File: config.mk
export PLATFORM = asap7
export DESIGN_NAME = fft_engine_arbiter
export DESIGN_NICKNAME = d
export VERILOG_FILES = /design/src/rtl/fft_engine_arbiter.sv
export SDC_FILE = /design/constraint.sdc
export NUM_CORES = 1
export LEC_CHECK = 0
export BUFFER_PORTS_ARGS = -buffer_cell BUFx2_ASAP7_75t_R
export CORE_UTILIZATION = 56
export CORNER = BC
export CTS_BUF_LIST = BUFx8_ASAP7_75t_R
export CTS_CLUSTER_DIAMETER = 5
export CTS_CLUSTER_SIZE = 20
export DETAILED_ROUTE_END_ITERATION = 8
export GPL_TIMING_DRIVEN = 0
export PLACE_DENSITY = 0.83
export SETUP_SLACK_MARGIN = 2.0
export SLEW_MARGIN = 20
export SYNTH_ARGS = -nofsm -noshare
export SYNTH_HDL_FRONTEND = slang
export SYNTH_SLANG_ARGS = --single-unit
File: constraint.sdc
# times in ps, capacitances in fF
create_clock -name clk -period 224 [get_ports clk]
set_clock_uncertainty 15 [all_clocks]
set_input_delay 22.4 -clock clk [delete_from_list [all_inputs] [get_ports clk]]
set_output_delay 22.4 -clock clk [all_outputs]
set_load 1 [all_outputs]
File: src/rtl/fft_engine_arbiter.sv
// Round-robin arbiter that shares one FFT engine's start/done handshake among NREQ clients,
// with a RUN-state watchdog and a sticky flag for engine done pulses arriving out of turn.
module fft_engine_arbiter #(
  parameter int NREQ    = 4,
  parameter int TIMEOUT = 16,
  parameter int IDW     = $clog2(NREQ)
) (
  input  logic            clk,
  input  logic            rst,
  input  logic [NREQ-1:0] req,
  input  logic [NREQ-1:0] req_mode,
  output logic [NREQ-1:0] gnt,
  output logic [IDW-1:0]  gnt_id,
  output logic            eng_start,
  output logic            eng_mode,
  input  logic            eng_done,
  output logic [NREQ-1:0] req_done,
  output logic            timeout_err,
  output logic            spurious_err,
  output logic            busy
);

  localparam int CW = $clog2(TIMEOUT);
  localparam logic [CW-1:0] CNT_LAST = CW'(TIMEOUT - 1);
  localparam logic [IDW-1:0] ID_LAST = IDW'(NREQ - 1);

  typedef enum logic [1:0] {
    S_IDLE    = 2'd0,
    S_GRANT   = 2'd1,
    S_RUN     = 2'd2,
    S_RELEASE = 2'd3
  } state_t;

  state_t          state_reg;
  logic [IDW-1:0]  ptr_reg;
  logic [NREQ-1:0] gnt_reg;
  logic [IDW-1:0]  gnt_id_reg;
  logic            mode_reg;
  logic [CW-1:0]   cnt_reg;
  logic            ok_reg;
  logic            spurious_reg;

  logic            pick_valid;
  logic [IDW-1:0]  pick_idx;
  logic [IDW-1:0]  ptr_next;

  // Scan offsets from highest to lowest so the requester nearest ptr overrides the rest.
  always_comb begin : pick_logic
    int j;
    pick_valid = 1'b0;
    pick_idx   = '0;
    j          = 0;
    for (int i = NREQ - 1; i >= 0; i--) begin
      j = int'(ptr_reg) + i;
      if (j >= NREQ) j = j - NREQ;
      if (req[IDW'(j)]) begin
        pick_valid = 1'b1;
        pick_idx   = IDW'(j);
      end
    end
  end

  assign ptr_next = (gnt_id_reg == ID_LAST) ? '0 : gnt_id_reg + IDW'(1);

  always_ff @(posedge clk) begin
    if (rst) begin
      state_reg    <= S_IDLE;
      ptr_reg      <= '0;
      gnt_reg      <= '0;
      gnt_id_reg   <= '0;
      mode_reg     <= 1'b0;
      cnt_reg      <= '0;
      ok_reg       <= 1'b0;
      spurious_reg <= 1'b0;
    end else begin
      if (eng_done && (state_reg != S_RUN)) spurious_reg <= 1'b1;

      case (state_reg)
        S_IDLE: begin
          if (pick_valid) begin
            gnt_reg    <= NREQ'(1) << pick_idx;
            gnt_id_reg <= pick_idx;
            mode_reg   <= req_mode[pick_idx];
            state_reg  <= S_GRANT;
          end
        end
        S_GRANT: begin
          cnt_reg   <= '0;
          state_reg <= S_RUN;
        end
        S_RUN: begin
          cnt_reg <= cnt_reg + CW'(1);
          // A done on the expiry cycle still counts as a successful completion.
          if (eng_done) begin
            ok_reg    <= 1'b1;
            state_reg <= S_RELEASE;
          end else if (cnt_reg == CNT_LAST) begin
            ok_reg    <= 1'b0;
            state_reg <= S_RELEASE;
          end
        end
        S_RELEASE: begin
          ptr_reg   <= ptr_next;
          gnt_reg   <= '0;
          state_reg <= S_IDLE;
        end
        default: state_reg <= S_IDLE;
      endcase
    end
  end

  assign gnt          = gnt_reg;
  assign gnt_id       = gnt_id_reg;
  assign eng_mode     = mode_reg;
  assign spurious_err = spurious_reg;
  assign eng_start    = (state_reg == S_GRANT);
  assign busy         = (state_reg != S_IDLE);
  assign timeout_err  = (state_reg == S_RELEASE) && !ok_reg;

  generate
    for (genvar gi = 0; gi < NREQ; gi++) begin : g_done
      assign req_done[gi] = (state_reg == S_RELEASE) && ok_reg && (gnt_id_reg == IDW'(gi));
    end
  endgenerate

  gnt_onehot_a: assert property (@(posedge clk) disable iff (rst) $onehot0(gnt));
  start_gnt_a:  assert property (@(posedge clk) disable iff (rst) eng_start |-> (gnt != '0));

endmodule

==> results.ini, run 1 <==
[setup_path]
worstRegToRegCells = 5
setup.reg_to_reg.worst_slack_ps = 47
worstPathRequired_ps = 187
cp.arrival_ps = 174
cp-end-kind = output pin
worstSetupStartpointType = flip-flop
reg2reg_to = eng_mode
path_class = flip-flop to output pin
reg2reg_from = ptr_reg[0]
crit_fanout = 10

[cts]
cts_tree = built
clk_latency_ps = 33
count_of_h_tree_levels_built_during_cts = 1
cts-buffers-inserted = 3
total_clock_sinks = 17
clockRootBuffer = BUFx8
clock_tree.buffer_depth = 2
cts.reportedPaths.clkPinSlew_ps = 11

[power_and_ir_drop]
p_total_uw = 332
intPower_uw = 238
power.share.switching_pct = 28.1
combinationalPowerShare_pct = 28.0
vdd_drop_max_mv = 8.29
seq_power_share_pct = 41.4
p_sw_uw = 93.3
clock_power_share_pct = 30.6
power.density_cell_area_nw_per_um2 = 17400
p_leak_nw = 11.8

[cells_and_area]
count_of_filler_cells_inserted_in_the_layout = 146
postLayoutCellArea_um2 = 19.1
multi_input_area_um2 = 9.13
antennaDiodeCount = 0
finalNonFillerCells = 198
num-nets-final = 172
flow.area_growth_from_synthesis_pct = 25.0
fin_util_pct = 71.8
drive_above_1_share_pct = 48.1
sequential_cell_area_um2 = 4.96

[logic_synthesis]
synth_top_flop_cell = DFFHQNx1
syn_avg_cell_area_um2 = 0.119
netlist_area_um2 = 15.3
synth_async_sr_flop_share_pct = 0
ys_ff_latch = 17
yosysWarnings = 1
synth_seq_area_share_pct = 32.5
synthesis.nets = 139
synthesis.instances = 128
number_of_distinct_standard_cells_referenced_by_the_synthesized_netlist = 28

[timing]
worstMarginPinSlew_ps = 41.1
unrepaired_setup_endpoints_after_global_routing = no
timing.final.setup_violations = 0
fin_tns_setup_ps = 0
hold_viol = 0
finalWorstSetupSlack_ps = 13.0
drv_slew = 0
max-slew-margin-rel_pct = 87.1
timing.hold.ws_ps = 0.545
period_share_pct = 94.2
max_freq_mhz = 4740
fin_crit_ps = 211

[global_route]
grt_pass1_wl_um = 495
groute.usage.overall_pct = 7.36
grt_max_degree = 11
number_of_global_route_vias_before_repair = 1209
global_route.overflow_total = 0

[drt]
dr_total_vias = 1226
dr_wl_m3_um = 143
drc = 0
detail_route.iter0.violations = 28
detail-route-antenna-nets = 0
m4WireLength_um = 23
drt-m2-wl_um = 108
maxUsedRoutingLayer = M5
wirelength_um = 286
tritonroute_pass_1_iters = 2
wl_per_cell_um = 1.44
avgViaCountPerCell = 6.19

[status]
run_status = finished, final reports clean

[hold_path]
worst_hold_path_type = input pin to flip-flop
holdPathEnd = spurious_err
min_path_cells = 4
hold_path_startpoint = eng_done

[place]
numPlacedInstances = 191
preCtsSetupSlack_ps = 37.4
post_dp_cell_area_um2 = 18.2
io_buffers = 25
hpwlAfterDp_um = 231
finalWeightedCongestion = 0.530

[run]
max_cap_viol_count = 0

[floorplanning]
die-height_um = 7.22
fp.coreArea_um2 = 26.6
dieWidth_um = 7.22
floorplan.initialDensity_pct = 57.4
boundary_pin_count = 26
floorplan.rows = 19
die_area_um2 = 52.1

==> per-layer routing <==
metal / vias to the layer above / global-route usage, %
M1: 508 / -
M2: 640 / 15.5
M3: 61 / 15.0
M4: 17 / 2.95
M5: 0 / 2.43
M6: 0 / 0
M7: - / 0
==> what timing repair did <==
item / in CTS / in global routing
setup buffers: 0 / 0
endpoints found under the hold margin: 2 / 0
pin swaps: 0 / 0
endpoints found under the setup margin: 3 / 2
gates resized for setup: 2 / 1
hold buffers: 3 / 0
==> cells by family after synthesis <==
family	share of synthesized area, %
AND/OR/NAND/NOR	26.6
AO/OA/AOI/OAI	30.7
buffers and inverters	8.12
flip-flops	32.5
XOR/XNOR	2.10
==> cells in the final DEF, fill, tap and decap left out, types with 2 or more instances in the layout <==
cell type  count
BUFx2         29
INVx1         20
DFFHQNx1      17
OA21x2        15
AND3x1        14
OA211x2       10
NAND2x1        8
AND2x2         7
OR3x1          4
OR2x2          3
AO21x1         3
OAI21x1        3
NOR2x1         3
BUFx8          3
BUFx3          2
AOI21x1        2
XNOR2x2        2
==> power by group through the flow <==
stage	clock [mW]	sequential (mW)	combinational, mW
after CTS	0.102	0.137	0.0926
after floorplan	0	0.139	0.0701
after global placement	0	0.140	0.0892
after detailed placement	0	0.140	0.0903
after global routing	0.106	0.138	0.0974
final	0.102	0.137	0.0930
==> cell type report <==
cell class,count,share of cell area (%)
Timing Repair Buffer,28,10.7
Sequential cell,17,26.0
Multi-Input combinational cell,87,47.8
Buffer,4,2.06
Clock inverter,1,0.306
Inverter,20,4.58
Tap cell,38,5.81
Clock buffer,3,2.75
==> Yosys cell counts, types with 2 or more instances <==
master / count / share of area, %
OAI21x1: 3 / 2.3
AOI21x1: 2 / 1.5
AO21x1: 3 / 1.7
DFFHQNx1: 17 / 32
AND3x1: 14 / 8.0
XNOR2x2: 2 / 2.1
OR2x2: 3 / 1.7
INVx1: 20 / 5.7
AND2x2: 7 / 4.0
BUFx2: 3 / 1.4
OA211x2: 10 / 7.6
OR3x1: 4 / 2.3
NOR2x1: 4 / 2.3
OA21x2: 15 / 10
NAND2x1: 8 / 4.6
==> worst max-delay path: stages, from the launching register on <==
cell and delay (ps):
DFFHQNx1 45, BUFx3 27, NOR2x2 15, AND2x2 20
AND3x1 18, BUFx2 14
==> how the worst max path moves through the flow <==
stage / cells past startpoint / end / startpoint
floorplan: 5 / eng_mode / ptr_reg[0]
CTS: 5 / req_done[1] / state_reg[0]
detailed placement: 5 / req_done[0] / state_reg[0]
global placement: 5 / req_done[1] / state_reg[0]
finish: 5 / req_done[0] / state_reg[0]
global route: 5 / req_done[0] / state_reg[0]
Note: power is estimated with default switching activity, not from simulation.
==> inputs of run 2 (changes only) <==
==> constraint.sdc (replaced) <==
# times in ps, capacitances in fF
create_clock -name clk -period 224 [get_ports clk]
set_clock_uncertainty 15 [all_clocks]
set_input_delay 33.6 -clock clk [delete_from_list [all_inputs] [get_ports clk]]
set_output_delay 33.6 -clock clk [all_outputs]
set_load 1 [all_outputs]
==> run 2 against run 1 <==
Sequential power about the same. Via count increased by 0.57%. Critical path type unchanged. Cell area increased by 0.69%. First-iteration DRC count decreased by 25%. Routed wire length increased by 1.4%. Non-clock buffer count increased by 1. Sequential share of layout area decreased by 0.18 points.
==> results.ini, run 2 (synthesis results as in run 1) <==
[cts]
clk_latency_ps = 33
clock_tree.buffer_depth = 2
total_clock_sinks = 17
clockRootBuffer = BUFx8
cts.reportedPaths.clkPinSlew_ps = 11
cts_tree = built
cts-buffers-inserted = 3
count_of_h_tree_levels_built_during_cts = 1

[setup_path]
cp.arrival_ps = 165
path_class = flip-flop to output pin
slowest_stage = DFFHQNx1
worstPathRequired_ps = 175
crit_path_cell_trace = BUFx4f -> NOR2x2 -> AND2x2 -> AND3x1 -> BUFx2
crit_start = state_reg[1]
reg2reg_from = ptr_reg[0]
worstSetupStartpointType = flip-flop
crit_path_max_incr_delay_ps = 40
setup.reg_to_reg.worst_slack_ps = 48
cp-end-kind = output pin
crit_fanout = 10

[run]
max_cap_viol_count = 0

[timing]
worstMarginPinSlew_ps = 41.1
max-slew-margin-rel_pct = 87.2
timing.final.setup_violations = 0
fin_crit_ps = 214
period_share_pct = 95.5
timing.hold.ws_ps = 5.03
max_freq_mhz = 4680
unrepaired_setup_endpoints_after_global_routing = no
fin_tns_setup_ps = 0
drv_slew = 0
hold_viol = 0

[power_and_ir_drop]
vdd_drop_max_mv = 8.41
power.density_cell_area_nw_per_um2 = 17400
p_leak_nw = 12.0

[cells_and_area]
layout_common_cells = 28 x BUFx2, 20 x INVx1, 17 x DFFHQNx1
num-nets-final = 173
most_common_cell_after_layout_fill_and_taps_aside = BUFx2
drive_above_1_share_pct = 48.4
antennaDiodeCount = 0
flow.area_growth_from_synthesis_pct = 25.9

[drt]
drc = 0
detail_route.iter0.violations = 21
wl_per_cell_um = 1.46
dr_total_vias = 1233
tritonroute_pass_1_iters = 2
detail-route-antenna-nets = 0
wirelength_um = 290
avgViaCountPerCell = 6.20

[global_route]
number_of_global_route_vias_before_repair = 1231
grt_pass1_wl_um = 501
grt_max_degree = 11
groute.usage.overall_pct = 7.44
global_route.overflow_total = 0

[status]
run_status = finished, final reports clean

[place]
finalWeightedCongestion = 0.530
hpwlAfterDp_um = 231
io_buffers = 25

[floorplanning]
floorplan.initialDensity_pct = 57.4
boundary_pin_count = 26
fp.coreArea_um2 = 26.6
die-height_um = 7.22
dieWidth_um = 7.22
floorplan.rows = 19
die_area_um2 = 52.1

[hold_path]
hold_path_startpoint = rst
worst_hold_path_type = input pin to flip-flop

[run 2: changes by cell type in the layout (fill, tap and decap cells not counted), sizes merged]
| cell | before | now |
|---|---|---|
| BUF | 35 | 36 |
[run 2: per-stage QoR]
step	total power, mW	setup slack (ps)	cell area, um^2	utilization (%)	instances
floorplan	0.210	47.9	15.3	-	128
global placement	0.229	27.8	18.2	68.4	191
detailed placement	0.231	26.2	18.2	68.4	191
CTS	0.334	4.49	19.2	72.0	199
global route	0.344	4.64	19.2	72.3	199
finish	0.335	10.2	19.2	72.3	199
[run 2: path summary, 6_finish.rpt]
check	to	cells past startpoint
worst max register to register	eng_mode	5
worst max-delay path	req_done[0]	5
worst min register to register	gnt[0]	2
worst min-delay path	gnt[0]	3
[run 2: per-layer routing]
layer  GRT usage [%]  vias up  wire (um)
M1                 -      510          -
M2              15.4      648        105
M3              15.5       58        145
M4              2.95       17         26
M5              2.43        0         12
M6                 0        0          0
M7                 0        -          0
[run 2: area by class of cell]
class,count,area (um^2)
clock inverter,1,0.0583
sequential,17,4.96
inverter,20,0.875
fill,139,7.38
clock buffer,3,0.525
tap,38,1.11
timing repair buffer,29,2.14
buffer,4,0.423
multi-input combinational,87,9.13
[run 2: repair_timing]
item | CTS | global route
setup buffers | 2 | 0
hold buffers | 2 | 0
resized for setup | 3 | 1
endpoints found under the hold margin | 2 | 0
endpoints found under the setup margin | 3 | 3
[run 2: worst max-delay path: cells and delay by family, from the launching register on]
family | cells | cell delay, ps
buffers and inverters | 2 | 38
and+or+nand+nor | 3 | 52
DFF | 1 | 40
[run 2: report_power, final]
group | switching (mW) | leakage (nW) | total, mW | internal [mW]
sequential | 0.00825 | 2.77 | 0.137 | 0.128
clock | 0.0408 | 0.489 | 0.103 | 0.0621
combinational | 0.0462 | 8.75 | 0.0959 | 0.0497
==> inputs of run 3 (changes only) <==
- HOLD_SLACK_MARGIN: default -> 8.0
- PLACE_DENSITY: 0.83 -> 0.8
==> run 3 against run 2 <==
Register-to-register slack worse by 2 ps. Critical path type unchanged. Clock-buffer cell count stayed put. Power hardly changed. Largest power group unchanged. Clock power hardly changed. Setup slack worse by 1.8 ps. Hold slack better by 5.2 ps. Non-clock buffer count is 1 higher. Highest routed layer unchanged. Sequential power hardly changed. Flip-flop and latch count stayed put.
==> results.ini, run 3 (synthesis results as in run 1) <==
[floorplanning]
die-height_um = 7.22
boundary_pin_count = 26
die_area_um2 = 52.1
floorplan.initialDensity_pct = 57.4
floorplan.rows = 19
fp.coreArea_um2 = 26.6
dieWidth_um = 7.22

[cts]
cts-buffers-inserted = 3
cts.reportedPaths.clkPinSlew_ps = 12
total_clock_sinks = 17
clk_latency_ps = 34
clockRootBuffer = BUFx8
count_of_h_tree_levels_built_during_cts = 1
cts_tree = built
clock_tree.buffer_depth = 2

[cells_and_area]
drive_above_1_share_pct = 48.8
most_common_cell_after_layout_fill_and_taps_aside = BUFx2
layout_common_cells = 29 x BUFx2, 20 x INVx1, 17 x DFFHQNx1
count_of_filler_cells_inserted_in_the_layout = 151
num-nets-final = 174
antennaDiodeCount = 0
flow.area_growth_from_synthesis_pct = 26.4
fin_util_pct = 72.5
finalNonFillerCells = 200
postLayoutCellArea_um2 = 19.3

[timing]
drv_slew = 0
worstMarginPinSlew_ps = 41.2
fin_tns_setup_ps = 0
unrepaired_setup_endpoints_after_global_routing = no
hold_viol = 0
max-slew-margin-rel_pct = 87.1
timing.hold.ws_ps = 10.2
max_freq_mhz = 4640
period_share_pct = 96.3
finalWorstSetupSlack_ps = 8.36
fin_crit_ps = 216
timing.final.setup_violations = 0

[place]
post_dp_cell_area_um2 = 18.2
io_buffers = 25
finalWeightedCongestion = 0.484
numPlacedInstances = 191
hpwlAfterDp_um = 228
preCtsSetupSlack_ps = 26.0

[power_and_ir_drop]
p_leak_nw = 12.0
vdd_drop_max_mv = 9.87
p_total_uw = 336
power.density_cell_area_nw_per_um2 = 17400

[setup_path]
path_class = flip-flop to output pin
cp-end-kind = output pin
worstSetupStartpointType = flip-flop
worstPathRequired_ps = 175
cp.arrival_ps = 167
crit_fanout = 10

[drt]
tritonroute_pass_1_iters = 2
detail_route.iter0.violations = 27
wirelength_um = 290
drc = 0
wl_per_cell_um = 1.45
dr_total_vias = 1268
avgViaCountPerCell = 6.34
detail-route-antenna-nets = 0

[global_route]
grt_pass1_wl_um = 477
global_route.overflow_total = 0
grt_max_degree = 11
groute.usage.overall_pct = 7.01
number_of_global_route_vias_before_repair = 1206

[hold_path]
worst_hold_path_type = input pin to flip-flop

[status]
run_status = finished, final reports clean

[run]
max_cap_viol_count = 0

-- run 3: cell count changes in the layout (fill, tap and decap cells not counted) --
cell,before,now
BUFx2,28,29
-- run 3: power by group --
| part | switching [mW] | internal (mW) | leakage, nW | total [mW] |
|---|---|---|---|---|
| registers | 0.00828 | 0.128 | 2.77 | 0.137 |
| logic | 0.0462 | 0.0500 | 8.79 | 0.0962 |
| clock network | 0.0407 | 0.0621 | 0.489 | 0.103 |
| total | 0.0952 | 0.240 | 12.0 | 0.336 |
-- run 3: cell type report --
| type | instances | area [um^2] | area share (%) |
|---|---|---|---|
| multi-input cells | 87 | 9.13 | 47.3 |
| flip-flops and latches | 17 | 4.96 | 25.7 |
| repair buffers | 30 | 2.22 | 11.5 |
| well taps | 38 | 1.11 | 5.74 |
| inverters | 20 | 0.875 | 4.54 |
| clock buffers | 3 | 0.525 | 2.72 |
| plain buffers | 4 | 0.423 | 2.19 |
| clock inverters | 1 | 0.0583 | 0.302 |
-- run 3: critical path, stage by stage, from the launching register on --
cell,delay [ps]
DFFHQNx1,39
BUFx3,24
NOR2x2,15
AND2x2,21
AND3x1,19
BUFx2,14
-- run 3: layer usage --
layer  track usage [%]  up-vias  wire, um
M2                15.8      667       112
M1                   -      512         -
M6                   0        0         0
M4                2.62       18        29
M3                13.7       71       137
M7                   0        -         0
M5                2.18        0        11
-- run 3: what timing repair did --
item / in CTS / in global routing
hold endpoints to repair: 2 / 0
resized for setup: 3 / 1
hold buffers: 3 / 0
setup buffers: 2 / 0
setup endpoints to repair: 3 / 3
-- run 3: worst paths after layout --
check / start / to / slack [ps] / depth (start not counted)
setup / recovery: state_reg[0] / req_done[1] / 8 / 5
hold reg to reg: gnt[0] / gnt[0] / 31 / 2
hold / removal: eng_done / spurious_err / 10 / 4
setup reg to reg: ptr_reg[0] / eng_mode / 46 / 5
